--- config.mk ---
export PLATFORM = ihp-sg13g2
export DESIGN_NAME = scr_base_l3_bk_req_tx_flat
export DESIGN_NICKNAME = d
export VERILOG_FILES = /design/src/rtl/scr_base_l3_bk_req_tx_pkg.sv /design/src/rtl/scr_base_l3_bk_req_tx_if.sv /design/src/rtl/scr_base_l3_bk_req_tx_sync_fifo.sv /design/src/rtl/scr_base_l3_bk_req_tx.sv /design/src/flat_wrapper.sv
export SDC_FILE = /design/constraint.sdc
export NUM_CORES = 1
export LEC_CHECK = 0
export ABC_AREA = 0
export BUFFER_PORTS_ARGS = -buffer_cell sg13g2_buf_2
export CAP_MARGIN = 5
export CORE_MARGIN = 20
export CORE_UTILIZATION = 32
export CTS_BUF_LIST = sg13g2_buf_16
export CTS_CLUSTER_SIZE = 8
export DETAILED_ROUTE_END_ITERATION = 6
export GPL_TIMING_DRIVEN = 1
export PLACE_DENSITY = 0.54
export SYNTH_ARGS = -nofsm -noshare
export SYNTH_HDL_FRONTEND = slang
export SYNTH_SLANG_ARGS = --single-unit
export TNS_END_PERCENT = 50
--- constraint.sdc ---
create_clock -name clk -period 3.3 [get_ports clk]
set_clock_uncertainty 0.2 [all_clocks]
set_input_delay 0 -clock clk [delete_from_list [all_inputs] [get_ports clk]]
set_output_delay 0 -clock clk [all_outputs]
set_load 0.02 [all_outputs]
--- src/rtl/scr_base_l3_bk_req_tx_pkg.sv ---
// Shared types and constants for the L3 bank request transmitter.
package scr_base_l3_bk_pkg;

    localparam int SCR_L3_BK_FLIT_W       = 128;
    localparam int SCR_L3_BK_REQ_CRDT_MAX = 4;
    localparam int SCR_L3_BK_CRDT_W       = 4;

    typedef logic [SCR_L3_BK_FLIT_W-1:0] scr_l3_bk_flit_t;

    typedef enum logic [1:0] {
        IDLE  = 2'd0,
        SEND  = 2'd1,
        STALL = 2'd2
    } scr_l3_bk_tx_state_e;

endpackage

--- src/rtl/scr_base_l3_bk_req_tx_if.sv ---
// Upstream valid/ready, downstream credit/launch and status signals of the request transmitter.
interface scr_base_l3_bk_req_tx_if
    import scr_base_l3_bk_pkg::*;
#(
    parameter int FLIT_W = SCR_L3_BK_FLIT_W
);
    logic                        req_val_i;
    logic [FLIT_W-1:0]           req_flit_i;
    logic                        req_rdy_o;
    logic                        req_out_val_o;
    logic [FLIT_W-1:0]           req_out_flit_o;
    logic                        req_out_crdt_i;
    logic [SCR_L3_BK_CRDT_W-1:0] crdt_cnt_o;
    logic                        idle_o;
    logic                        crdt_err_o;

    modport master (
        output req_val_i, req_flit_i, req_out_crdt_i,
        input  req_rdy_o, req_out_val_o, req_out_flit_o, crdt_cnt_o, idle_o, crdt_err_o
    );

    modport slave (
        input  req_val_i, req_flit_i, req_out_crdt_i,
        output req_rdy_o, req_out_val_o, req_out_flit_o, crdt_cnt_o, idle_o, crdt_err_o
    );

endinterface

--- src/rtl/scr_base_l3_bk_req_tx_sync_fifo.sv ---
// Synchronous FIFO with extra-MSB pointers; full/empty come from the MSB compare.
module scr_base_l3_sync_fifo #(
    parameter int WIDTH = 8,
    parameter int DEPTH = 2
) (
    input  logic                       clk,
    input  logic                       rst,
    input  logic                       i_push,
    input  logic [WIDTH-1:0]           i_data,
    input  logic                       i_pop,
    output logic [WIDTH-1:0]           o_data,
    output logic                       o_full,
    output logic                       o_empty,
    output logic [$clog2(DEPTH):0]     o_count
);
    localparam int AW = $clog2(DEPTH);

    logic [WIDTH-1:0] r_mem [DEPTH];
    logic [AW:0]      r_wptr;
    logic [AW:0]      r_rptr;

    assign o_empty = (r_wptr == r_rptr);
    assign o_full  = (r_wptr[AW] != r_rptr[AW]) && (r_wptr[AW-1:0] == r_rptr[AW-1:0]);
    assign o_count = r_wptr - r_rptr;
    assign o_data  = r_mem[r_rptr[AW-1:0]];

    always_ff @(posedge clk or posedge rst) begin
        if (rst) begin
            r_wptr <= '0;
            r_rptr <= '0;
        end else begin
            if (i_push && !o_full) begin
                r_wptr <= r_wptr + 1'b1;
            end
            if (i_pop && !o_empty) begin
                r_rptr <= r_rptr + 1'b1;
            end
        end
    end

    // Storage is not reset; the pointers alone define which entries are live.
    always_ff @(posedge clk) begin
        if (i_push && !o_full) begin
            r_mem[r_wptr[AW-1:0]] <= i_data;
        end
    end

endmodule

--- src/rtl/scr_base_l3_bk_req_tx.sv ---
// Credit-based request transmitter feeding the L3 bank request queue.
// Optional credit-overflow checking is enabled by defining SCR_L3_BK_REQ_TX_CRDT_CHK_EN.
module scr_base_l3_bk_req_tx
    import scr_base_l3_bk_pkg::*;
#(
    parameter int FLIT_W     = SCR_L3_BK_FLIT_W,
    parameter int CRDT_MAX   = SCR_L3_BK_REQ_CRDT_MAX,
    parameter int SKID_DEPTH = 2
) (
    input  logic                    clk,
    input  logic                    rst,
    scr_base_l3_bk_req_tx_if.slave  bus
);
    localparam int                 AW          = $clog2(SKID_DEPTH);
    localparam int                 CW          = SCR_L3_BK_CRDT_W;
    localparam logic [CW-1:0]      LP_CRDT_MAX = CW'(CRDT_MAX);

    scr_l3_bk_tx_state_e r_state;
    scr_l3_bk_tx_state_e w_state_next;

    logic              r_live;
    logic [CW-1:0]     r_crdt;
    logic              r_out_val;
    logic [FLIT_W-1:0] r_out_flit;
    logic              r_idle;

    logic              w_full;
    logic              w_empty;
    logic [FLIT_W-1:0] w_head;
    logic [AW:0]       w_count;
    logic [AW:0]       w_occ_next;
    logic              w_rdy;
    logic              w_accept;
    logic              w_push;
    logic              w_pop;
    logic              w_launch;
    logic              w_overflow;
    logic [FLIT_W-1:0] w_src;
    logic [CW-1:0]     w_crdt_next;

    // r_live keeps ready low until the first clock after reset release.
    assign w_rdy    = r_live && !w_full;
    assign w_accept = bus.req_val_i && w_rdy;

    scr_base_l3_sync_fifo #(
        .WIDTH (FLIT_W),
        .DEPTH (SKID_DEPTH)
    ) u_skid_fifo (
        .clk     (clk),
        .rst     (rst),
        .i_push  (w_push),
        .i_data  (bus.req_flit_i),
        .i_pop   (w_pop),
        .o_data  (w_head),
        .o_full  (w_full),
        .o_empty (w_empty),
        .o_count (w_count)
    );

    // State tracks the FIFO: IDLE = empty, SEND = head waiting with credit, STALL = head waiting without.
    always_comb begin
        w_launch     = 1'b0;
        w_push       = 1'b0;
        w_pop        = 1'b0;
        w_src        = w_head;
        w_overflow   = 1'b0;
        w_crdt_next  = r_crdt;
        w_occ_next   = w_count;
        w_state_next = r_state;

        case (r_state)
            IDLE: begin
                if (w_accept) begin
                    if (r_crdt != '0) begin
                        w_launch = 1'b1;
                        w_src    = bus.req_flit_i;
                    end else begin
                        w_push = 1'b1;
                    end
                end
            end
            SEND: begin
                w_launch = 1'b1;
                w_pop    = 1'b1;
                w_push   = w_accept;
            end
            STALL: begin
                w_push = w_accept;
            end
            default: begin
                w_push = 1'b0;
            end
        endcase

        w_overflow = bus.req_out_crdt_i && !w_launch && (r_crdt == LP_CRDT_MAX);
        if (!w_overflow) begin
            w_crdt_next = r_crdt + CW'(bus.req_out_crdt_i) - CW'(w_launch);
        end

        w_occ_next = w_count + (AW+1)'(w_push) - (AW+1)'(w_pop);
        if (w_occ_next == '0) begin
            w_state_next = IDLE;
        end else if (w_crdt_next != '0) begin
            w_state_next = SEND;
        end else begin
            w_state_next = STALL;
        end
    end

    always_ff @(posedge clk or posedge rst) begin
        if (rst) begin
            r_live     <= 1'b0;
            r_state    <= IDLE;
            r_crdt     <= LP_CRDT_MAX;
            r_out_val  <= 1'b0;
            r_out_flit <= '0;
            r_idle     <= 1'b1;
        end else begin
            r_live    <= 1'b1;
            r_state   <= w_state_next;
            r_crdt    <= w_crdt_next;
            r_out_val <= w_launch;
            if (w_launch) begin
                r_out_flit <= w_src;
            end
            r_idle <= (r_state == IDLE) && !r_out_val && (r_crdt == LP_CRDT_MAX);
        end
    end

    assign bus.req_rdy_o      = w_rdy;
    assign bus.req_out_val_o  = r_out_val;
    assign bus.req_out_flit_o = r_out_flit;
    assign bus.crdt_cnt_o     = r_crdt;
    assign bus.idle_o         = r_idle;

`ifdef SCR_L3_BK_REQ_TX_CRDT_CHK_EN
    logic r_crdt_err;

    always_ff @(posedge clk or posedge rst) begin
        if (rst) begin
            r_crdt_err <= 1'b0;
        end else if (w_overflow) begin
            r_crdt_err <= 1'b1;
        end
    end

    assign bus.crdt_err_o = r_crdt_err;

    a_no_crdt_overflow: assert property (@(posedge clk) disable iff (rst) !w_overflow);
    a_val_held_until_rdy: assert property (@(posedge clk) disable iff (rst)
        (bus.req_val_i && !w_rdy) |=> bus.req_val_i);
`else
    assign bus.crdt_err_o = 1'b0;
`endif

endmodule

--- src/flat_wrapper.sv ---
// flat-port wrapper written by rule: the top's interface ports become plain ports
module scr_base_l3_bk_req_tx_flat import scr_base_l3_bk_pkg::*;
#(
    parameter int FLIT_W     = SCR_L3_BK_FLIT_W,
    parameter int CRDT_MAX   = SCR_L3_BK_REQ_CRDT_MAX,
    parameter int SKID_DEPTH = 2
)
  (clk, rst, bus_req_val_i, bus_req_flit_i, bus_req_out_crdt_i, bus_req_rdy_o, bus_req_out_val_o, bus_req_out_flit_o, bus_crdt_cnt_o, bus_idle_o, bus_crdt_err_o);
  scr_base_l3_bk_req_tx_if #(.FLIT_W(FLIT_W)) bus_i ();
  input  logic clk;
  input  logic rst;
  input wire logic [$bits(bus_i.req_val_i)-1:0] bus_req_val_i;
  input wire logic [$bits(bus_i.req_flit_i)-1:0] bus_req_flit_i;
  input wire logic [$bits(bus_i.req_out_crdt_i)-1:0] bus_req_out_crdt_i;
  output wire logic [$bits(bus_i.req_rdy_o)-1:0] bus_req_rdy_o;
  output wire logic [$bits(bus_i.req_out_val_o)-1:0] bus_req_out_val_o;
  output wire logic [$bits(bus_i.req_out_flit_o)-1:0] bus_req_out_flit_o;
  output wire logic [$bits(bus_i.crdt_cnt_o)-1:0] bus_crdt_cnt_o;
  output wire logic [$bits(bus_i.idle_o)-1:0] bus_idle_o;
  output wire logic [$bits(bus_i.crdt_err_o)-1:0] bus_crdt_err_o;
  assign bus_i.req_val_i = bus_req_val_i;
  assign bus_i.req_flit_i = bus_req_flit_i;
  assign bus_i.req_out_crdt_i = bus_req_out_crdt_i;
  assign bus_req_rdy_o = bus_i.req_rdy_o;
  assign bus_req_out_val_o = bus_i.req_out_val_o;
  assign bus_req_out_flit_o = bus_i.req_out_flit_o;
  assign bus_crdt_cnt_o = bus_i.crdt_cnt_o;
  assign bus_idle_o = bus_i.idle_o;
  assign bus_crdt_err_o = bus_i.crdt_err_o;
  scr_base_l3_bk_req_tx #(.FLIT_W(FLIT_W), .CRDT_MAX(CRDT_MAX), .SKID_DEPTH(SKID_DEPTH)) u_core (.clk(clk), .rst(rst), .bus(bus_i));
endmodule
==> impl_metrics.yaml, run 1 <==
synthesis:
  synth_top_area_cell: "dfrbpq_1"
  syn_area_sq_um: 33600
  ys_warn_count: 1
  yosysMostFrequentCell: "dfrbpq_1"
  avgSynthCellArea_sq_um: 22.5
  synth_top_area_share: 0.579
  ys_top_cells_by_count: "397 x dfrbpq_1, 384 x mux2_1, 139 x nand2_1"
  synth_area_leaders: "dfrbpq_1 58%, mux2_1 21%, a21oi_1 3.7%, o21ai_1 3.6%, nor2b_1 3.5%"
  synthFlopType: "dfrbpq_1"
  ys_types: 32
  syn_inst: 1492
  yosysSeqAreaShare: 0.579
  yosys_register_bits: 397
run:
  cap_violations: 0
power:
  leakagePower_uw: 4.15
  total_power_uw: 21200
  ir_drop_mv: 7.84
  p_per_area_nw_per_um2: 499
place:
  place_area_sq_um: 37300
  io_buffers: 266
  placed_cells: 2087
  dp_slack_ns: 1.04
  hpwl_microns: 49100
  place_congestion: 0.543
cells_and_area:
  fill_cells: 6204
  final_area_sq_um: 42400
  antenna_cells: 0
  multiInputGateArea_sq_um: 12200
  finalNonFillerCells: 2283
  fin_nets: 2410
  syn_to_final_growth_pct: 26.3
  ff_latch_area_sq_um: 19400
  drive_above_1_share: 0.154
clocking:
  clk_pin_slew_ns: 0.03
  insertion_delay_ns: 0.29
  cts-root-buf: "buf_16"
  cts.repair.resized: 0
  cts_inserted_buffers: 59
  cts.sinks: 397
  htree_levels: 3
  clk_path_buf_depth: 3
  postCtsHoldBufs: 130
  cts_setup_buffers: 0
  cts_tree: "done"
global_routing:
  grt_pass1_wl_microns: 97500
  first_global_vias: 13700
  antenna_found_initial: 0
  grt_max_degree: 9
  grt_use_total: 0.0625
  grt.overflow.total: 0
timing:
  period_share: 0.679
  drv_fanout: 0
  fmax_ghz: 0.446
  min_period_ns: 2.24
  finalSetupTns_ns: 0
  hold_viol: 0
  drv_slew: 0
  grt_setup_unrepaired: "false"
  setup_violations: 0
  relSlewSlack: 0.806
  setup_ws_ns: 1.06
  tightest_slew_ns: 0.487
routing:
  drt_wl_total_microns: 64100
  routedWlPerCell_microns: 28.1
  drtIter0Drc: 366
  num_vias: 12400
  drcViolationCount: 0
  vias_per_cell: 5.41
  detail-route-antenna-nets: 0
  firstDrtPassIters: 4
worst_setup_path:
  r2r_setup_slack_ns: 1.06
  cp.arrival_ns: 2.21
  cp-end-kind: "flip-flop"
  worstPathMaxFanout: 8
  worstSetupStartpointType: "flip-flop"
  ff2ff_path_depth: 12
  path_class: "reg -> reg"
  rr_endpoint: "u_core.bus.req_out_flit_o[73]"
  crit_required_ns: 3.27
  r2r-start: "u_core.u_skid_fifo.r_rptr[0]"
die:
  rows: 85
  taps: 0
  die_x_microns: 364
  coreArea_sq_um: 104000
  initial_core_util: 0.323
  io_pins: 268
  die_h_microns: 364
  dieArea_sq_um: 133000
hold_path:
  hold_path.class: "in -> async"
status:
  status: "finished, final reports clean"
## metrics by stage
step,hold WS [ns],util
final,0.0682,0.408
after CTS,0.0172,0.408
after detailed placement,0.0125,0.359
after global placement,0.0110,0.359
after global routing,0.0304,0.408
after floorplan,-0.0709,-
## layout make-up
type	count	area share
Sequential cell	397	0.458
Multi-Input combinational cell	974	0.287
Timing Repair Buffer	581	0.139
Clock buffer	65	0.0695
Tie cell	258	0.0441
Inverter	7	0.000898
Clock inverter	1	0.000257
## cell families after synthesis
family / after synthesis / share of synthesized area
and+or+nand+nor: 297 / 0.0734
buffers and inverters: 119 / 0.0579
muxes: 384 / 0.207
AOI/OAI and AO/OA: 284 / 0.0781
other: 2 / 0.000432
DFF: 397 / 0.579
xor gates and xnor gates: 9 / 0.00389
## registers in the layout, summed over array words and instances (netlist names)
signal and count:
u_core.bus.crdt_cnt_o 4, u_core.bus.idle_o 1, u_core.bus.req_out_flit_o 128, u_core.bus.req_out_val_o 1, u_core.r_live 1, u_core.r_state 2, u_core.u_skid_fifo.r_mem 256, u_core.u_skid_fifo.r_rptr 2
u_core.u_skid_fifo.r_wptr 2
## routing by layer
metal	vias to the layer above	global-route usage	wire (microns)
Metal2	5487	0.137	31400
Metal5	-	0	11
Metal3	39	0.115	32500
Metal1	6823	-	-
Metal4	7	0	150
## worst max path at each step
stage                                 startpoint                                to  slack (ns)  depth (start not counted)
floorplan                                    rst          u_core.bus.crdt_cnt_o[0]        0.49                          1
global placement    u_core.u_skid_fifo.r_rptr[0]     u_core.bus.req_out_flit_o[71]        1.10                         12
detailed placement      u_core.bus.crdt_cnt_o[2]  u_core.u_skid_fifo.r_mem[0][113]        1.04                          8
CTS                 u_core.u_skid_fifo.r_rptr[0]     u_core.bus.req_out_flit_o[73]        1.02                         12
global route        u_core.u_skid_fifo.r_rptr[0]     u_core.bus.req_out_flit_o[76]        0.80                         12
finish              u_core.u_skid_fifo.r_rptr[0]     u_core.bus.req_out_flit_o[73]        1.06                         12
## report_power, final
part           switching, uW  internal, uW
clock                   1470          2860
sequential               766          9850
combinational           2960          3250
total                   5190         16000
## layout by cell type, fill, tap and decap left out, drive strengths merged
cell and count:
xnor2 7, nand4 1, a21o 5, nand2b 2
nor4 1, nor3 7, dfrbpq 397, nand3b 2
dlygate4sd3 130, and3 3, nand2 139, xor2 2
nand3 1, or2 2, a22oi 2, o21ai 135
nor2 5, and2 2, inv 8, a21oi 138
tielo 1, a221oi 4, nor2b 132, tiehi 257
mux2 384, buf 516
## worst max-delay path, cell delays in order, from the launching register on
cell	delay, ns
dfrbpq_1	0.21
buf_1	0.20
buf_1	0.15
buf_1	0.16
buf_1	0.16
buf_1	0.16
buf_1	0.16
buf_1	0.19
buf_1	0.19
nor2b_1	0.06
a21oi_1	0.07
o21ai_1	0.07
mux2_1	0.12
Note: power is estimated with default switching activity, not from simulation.
==> run 2: changes to the inputs <==
clock period = 2.3 ns   (was 3.3 ns; I/O delays follow)
==> run 2 against run 1 <==
Effect of this change: clock power is 44% higher; sequential power is 44% higher; utilization grew 0.35 points; largest cell class unchanged.
==> impl_metrics.yaml, run 2 (synthesis gave the netlist of run 1 again) <==
status:
  status: "finished, final reports clean"
worst_setup_path:
  cp-end-kind: "flip-flop"
  r2r-start: "u_core.u_skid_fifo.r_wptr[1]"
  crit_required_ns: 2.27
  worst_path_most_repeated_cell: "buf_1"
  cp_cell_sequence: "xor2_1 > a21oi_2 > nand2_1 > buf_8 > buf_2 > buf_1 > buf_1 > mux2_1"
  path_class: "reg -> reg"
  slowest_delay_ns: 0.26
  worst_path_max_delay_cell: "buf_1"
  cp.arrival_ns: 2.01
  worstPathMaxFanout: 8
  worstSetupStartpointType: "flip-flop"
  r2r_setup_slack_ns: 0.26
  startpoint: "u_core.u_skid_fifo.r_wptr[1]"
  ff2ff_path_depth: 8
  rr_endpoint: "u_core.bus.req_out_flit_o[122]"
hold_path:
  hold_path.class: "in -> reg"
  hold_start: "bus_req_flit_i[17]"
  hold_depth: 3
  min_to: "u_core.u_skid_fifo.r_mem[0][17]"
clocking:
  cts.sinks: 397
  insertion_delay_ns: 0.29
  cts_tree: "done"
  cts-root-buf: "buf_16"
  clk_pin_slew_ns: 0.03
  clk_path_buf_depth: 3
  htree_levels: 3
  cts_inserted_buffers: 59
global_routing:
  antenna_found_initial: 0
  grt_pass1_wl_microns: 100000
  first_global_vias: 14100
  grt.overflow.total: 0
  grt_use_total: 0.0646
  grt_max_degree: 9
timing:
  grt_setup_unrepaired: "false"
  drv_slew: 0
  min_period_ns: 2.04
  setup_ws_ns: 0.262
  hold_viol: 0
  finalSetupTns_ns: 0
  tightest_slew_ns: 0.338
  drv_fanout: 0
  fmax_ghz: 0.491
  setup_violations: 0
  hold_slack_ns: 0.0844
  relSlewSlack: 0.865
  period_share: 0.886
routing:
  firstDrtPassIters: 4
  drcViolationCount: 0
  num_vias: 12500
  vias_per_cell: 5.43
  drtIter0Drc: 384
  drt_wl_total_microns: 66200
  dr_wl_metal3_microns: 34200
  detail-route-antenna-nets: 0
  dr_wl_metal4_microns: 150
  wl_metal2_microns: 31900
  routedWlPerCell_microns: 28.7
cells_and_area:
  largest_register_ffs: 256
  fin_nets: 2438
  drive_above_1_share: 0.161
  antenna_cells: 0
  syn_to_final_growth_pct: 27.3
  finalNonFillerCells: 2311
  fill_cells: 6220
  layout_common_cells: "397 x dfrbpq_1, 384 x mux2_1, 291 x buf_2"
  layout_commonest_cell: "dfrbpq_1"
  post-route-util: 0.412
power:
  leakagePower_uw: 4.14
  ir_drop_mv: 22.1
  p_per_area_nw_per_um2: 714
place:
  dp_slack_ns: 0.124
  place_congestion: 0.550
  hpwl_microns: 51300
  io_buffers: 266
  placed_cells: 2110
die:
  taps: 0
  die_x_microns: 364
  rows: 85
  die_h_microns: 364
  io_pins: 268
  initial_core_util: 0.323
  dieArea_sq_um: 133000
  coreArea_sq_um: 104000
run:
  cap_violations: 0
[run 2: changes by cell type in the layout (fill, tap and decap cells not counted), sizes merged]
| cell | before | now |
|---|---|---|
| dlygate4sd3 | 130 | 131 |
| buf | 516 | 543 |
[run 2: what timing repair did]
action,4_1_cts,5_1_grt
endpoints found under the setup margin,0,16
setup buffers,0,4
hold buffers,131,0
hold endpoints to repair,393,0
resized for setup,0,0
[run 2: power by group]
part           total (uW)  internal [uW]  switching, uW
clock                6220           4110           2110
combinational        9060           4790           4270
sequential          15300          14100           1130
[run 2: how the worst max path moves through the flow]
stage | to | cells after the start
floorplan | u_core.bus.crdt_cnt_o[0] | 1
global placement | u_core.u_skid_fifo.r_mem[1][111] | 7
detailed placement | u_core.bus.req_out_flit_o[122] | 8
CTS | u_core.bus.req_out_flit_o[122] | 8
global route | u_core.bus.req_out_flit_o[121] | 8
finish | u_core.bus.req_out_flit_o[122] | 8
[run 2: critical path, delay by kind of cell (launching register included)]
family,cells,cell delay (ns)
AOI/OAI and AO/OA,1,0.13
muxes,1,0.21
buffers and inverters,4,0.71
xor gates and xnor gates,1,0.23
DFF,1,0.23
and+or+nand+nor,1,0.20
[run 2: metal layers]
layer / share of wire / GRT usage
Metal5: 0 / 0
Metal4: 0.0023 / 0
Metal3: 0.52 / 0.121
Metal2: 0.48 / 0.138
[run 2: cell type report]
type | instances | area, sq um | share of cell area
repair buffers | 609 | 6270 | 0.147
inverters | 7 | 39.9 | 0.000933
flip-flops and latches | 397 | 19400 | 0.455
tie cells | 258 | 1870 | 0.0438
clock inverters | 1 | 10.9 | 0.000254
multi-input cells | 974 | 12200 | 0.285
clock buffers | 65 | 2950 | 0.0689
[run 2: stage by stage]
step,cell area [sq um],power [uW]
floorplan,35500,21900
finish,42800,30500
CTS,42800,30800
detailed placement,37700,24300
global placement,37600,24200
global route,42800,32100
==> run 3: changes to the inputs <==
CORE_UTILIZATION = 50   (was 32)
PLACE_DENSITY = 0.77   (was 0.54)
==> run 3 against run 2 <==
Effect of this change: sequential cell count did not move; final cell count fell by 0.91%; sequential power barely moved.
==> impl_metrics.yaml, run 3 (synthesis gave the netlist of run 1 again) <==
cells_and_area:
  drive_above_1_share: 0.160
  antenna_cells: 0
  final_area_sq_um: 42600
  layout_common_cells: "397 x dfrbpq_1, 384 x mux2_1, 289 x buf_2"
  largest_register_ffs: 256
  syn_to_final_growth_pct: 26.7
  layout_commonest_cell: "dfrbpq_1"
  finalNonFillerCells: 2290
  fin_nets: 2417
power:
  power.internal_uw: 23000
  leakagePower_uw: 1.81
  clkPwrFrac: 0.202
  seqPwrFrac: 0.500
  switchingPower_uw: 7660
  p_per_area_nw_per_um2: 719
  combinationalPowerShare: 0.298
  switching_share: 0.250
  ir_drop_mv: 13.7
timing:
  period_share: 0.906
  hold_slack_ns: 0.0883
  hold_viol: 0
  grt_setup_unrepaired: "false"
  relSlewSlack: 0.856
  setup_ws_ns: 0.215
  fmax_ghz: 0.480
  drv_fanout: 0
  setup_violations: 0
  drv_slew: 0
  finalSetupTns_ns: 0
  min_period_ns: 2.08
  tightest_slew_ns: 0.361
die:
  rows: 67
  initial_core_util: 0.513
  die_x_microns: 299
  die_h_microns: 299
  dieArea_sq_um: 89500
  io_pins: 268
  taps: 0
  coreArea_sq_um: 65500
routing:
  detail-route-antenna-nets: 0
  drcViolationCount: 0
  num_vias: 13100
  drt_wl_total_microns: 65600
  firstDrtPassIters: 5
  drtIter0Drc: 699
  vias_per_cell: 5.72
  routedWlPerCell_microns: 28.7
clocking:
  cts_inserted_buffers: 59
  htree_levels: 3
  cts_tree: "done"
  insertion_delay_ns: 0.28
  clk_path_buf_depth: 3
  cts.sinks: 397
  cts-root-buf: "buf_16"
  clk_pin_slew_ns: 0.03
worst_setup_path:
  r2r-start: "u_core.r_state[1]"
  slowest_delay_ns: 0.40
  crit_required_ns: 2.27
  path_class: "reg -> reg"
  startpoint: "u_core.r_state[1]"
  critical-path-top-delay-family: "buffers and inverters"
  critical_path_buf_inv_count: 3
  worst_path_max_delay_cell: "dlygate4sd3_1"
  cp.arrival_ns: 2.05
  cp_cell_sequence: "nand2b_1 > buf_2 > buf_1 > nand4_1 > a21oi_1 > a21o_1 > a221oi_1 > dlygate4sd3_1"
  cp-end-kind: "flip-flop"
  worstPathMaxFanout: 6
  worstSetupStartpointType: "flip-flop"
global_routing:
  antenna_found_initial: 0
  grt_max_degree: 9
  grt.overflow.total: 0
  grt_use_total: 0.0945
  grt_pass1_wl_microns: 100000
  first_global_vias: 14100
run:
  cap_violations: 0
place:
  io_buffers: 266
  dp_slack_ns: 0.326
  place_area_sq_um: 37500
  hpwl_microns: 48400
  placed_cells: 2092
  place_congestion: 0.556
hold_path:
  hold_path.class: "in -> reg"
  hold_start: "bus_req_flit_i[21]"
status:
  status: "finished, final reports clean"
[run 3: cell types whose count changed in the layout (fill, tap and decap cells not counted), sizes merged]
| cell | previous run | this run |
|---|---|---|
| dlygate4sd3 | 131 | 132 |
| buf | 543 | 521 |
[run 3: per-layer routing]
| layer | routed length (microns) | global-route usage | share of wire |
|---|---|---|---|
| Metal5 | 10 | 0 | 0.00015 |
| Metal2 | 34800 | 0.231 | 0.53 |
| Metal4 | 1300 | 0.00134 | 0.020 |
| Metal3 | 29500 | 0.154 | 0.45 |
[run 3: repair_timing]
| item | CTS | global route |
|---|---|---|
| gates resized for setup | 0 | 0 |
| hold endpoints to repair | 400 | 0 |
| hold buffers | 132 | 0 |
| setup buffers | 0 | 0 |
[run 3: cell type report]
type	count	area, sq um
fillers	2867	22900
flip-flops and latches	397	19400
multi-input cells	974	12200
repair buffers	588	6070
clock buffers	65	2950
tie cells	258	1870
inverters	7	39.9
clock inverters	1	10.9
[run 3: power groups by stage]
| stage | sequential (uW) | combinational (uW) | clock (uW) |
|---|---|---|---|
| after global placement | 15300 | 8590 | 0 |
| after floorplan | 15500 | 6350 | 0 |
| after detailed placement | 15400 | 8830 | 0 |
| after global routing | 15600 | 9970 | 6470 |
| after CTS | 15300 | 9090 | 6220 |
| final | 15300 | 9120 | 6180 |
[run 3: worst register-to-register path, stage by stage, from the launching register on]
cell and delay [ns]:
dfrbpq_1 0.22, nand2b_1 0.20, buf_2 0.22, buf_1 0.17, nand4_1 0.16, a21oi_1 0.19
a21o_1 0.16, a221oi_1 0.04, dlygate4sd3_1 0.40
[run 3: worst paths after layout]
path	cells after the start	endpoint	slack, ns
max in group asynchronous	6	u_core.bus.req_out_flit_o[75]	0.97
max	8	u_core.r_state[0]	0.22
min in group asynchronous	3	u_core.bus.req_out_flit_o[12]	0.20
max reg2reg	8	u_core.r_state[0]	0.22
min reg2reg	1	u_core.u_skid_fifo.r_mem[0][79]	0.11
min	3	u_core.bus.req_out_flit_o[21]	0.09
[run 3: per-stage QoR]
step / total power, uW / utilization
finish: 30600 / 0.650
global route: 32000 / 0.650
CTS: 30600 / 0.650
detailed placement: 24200 / 0.572
global placement: 23800 / 0.572
floorplan: 21900 / -
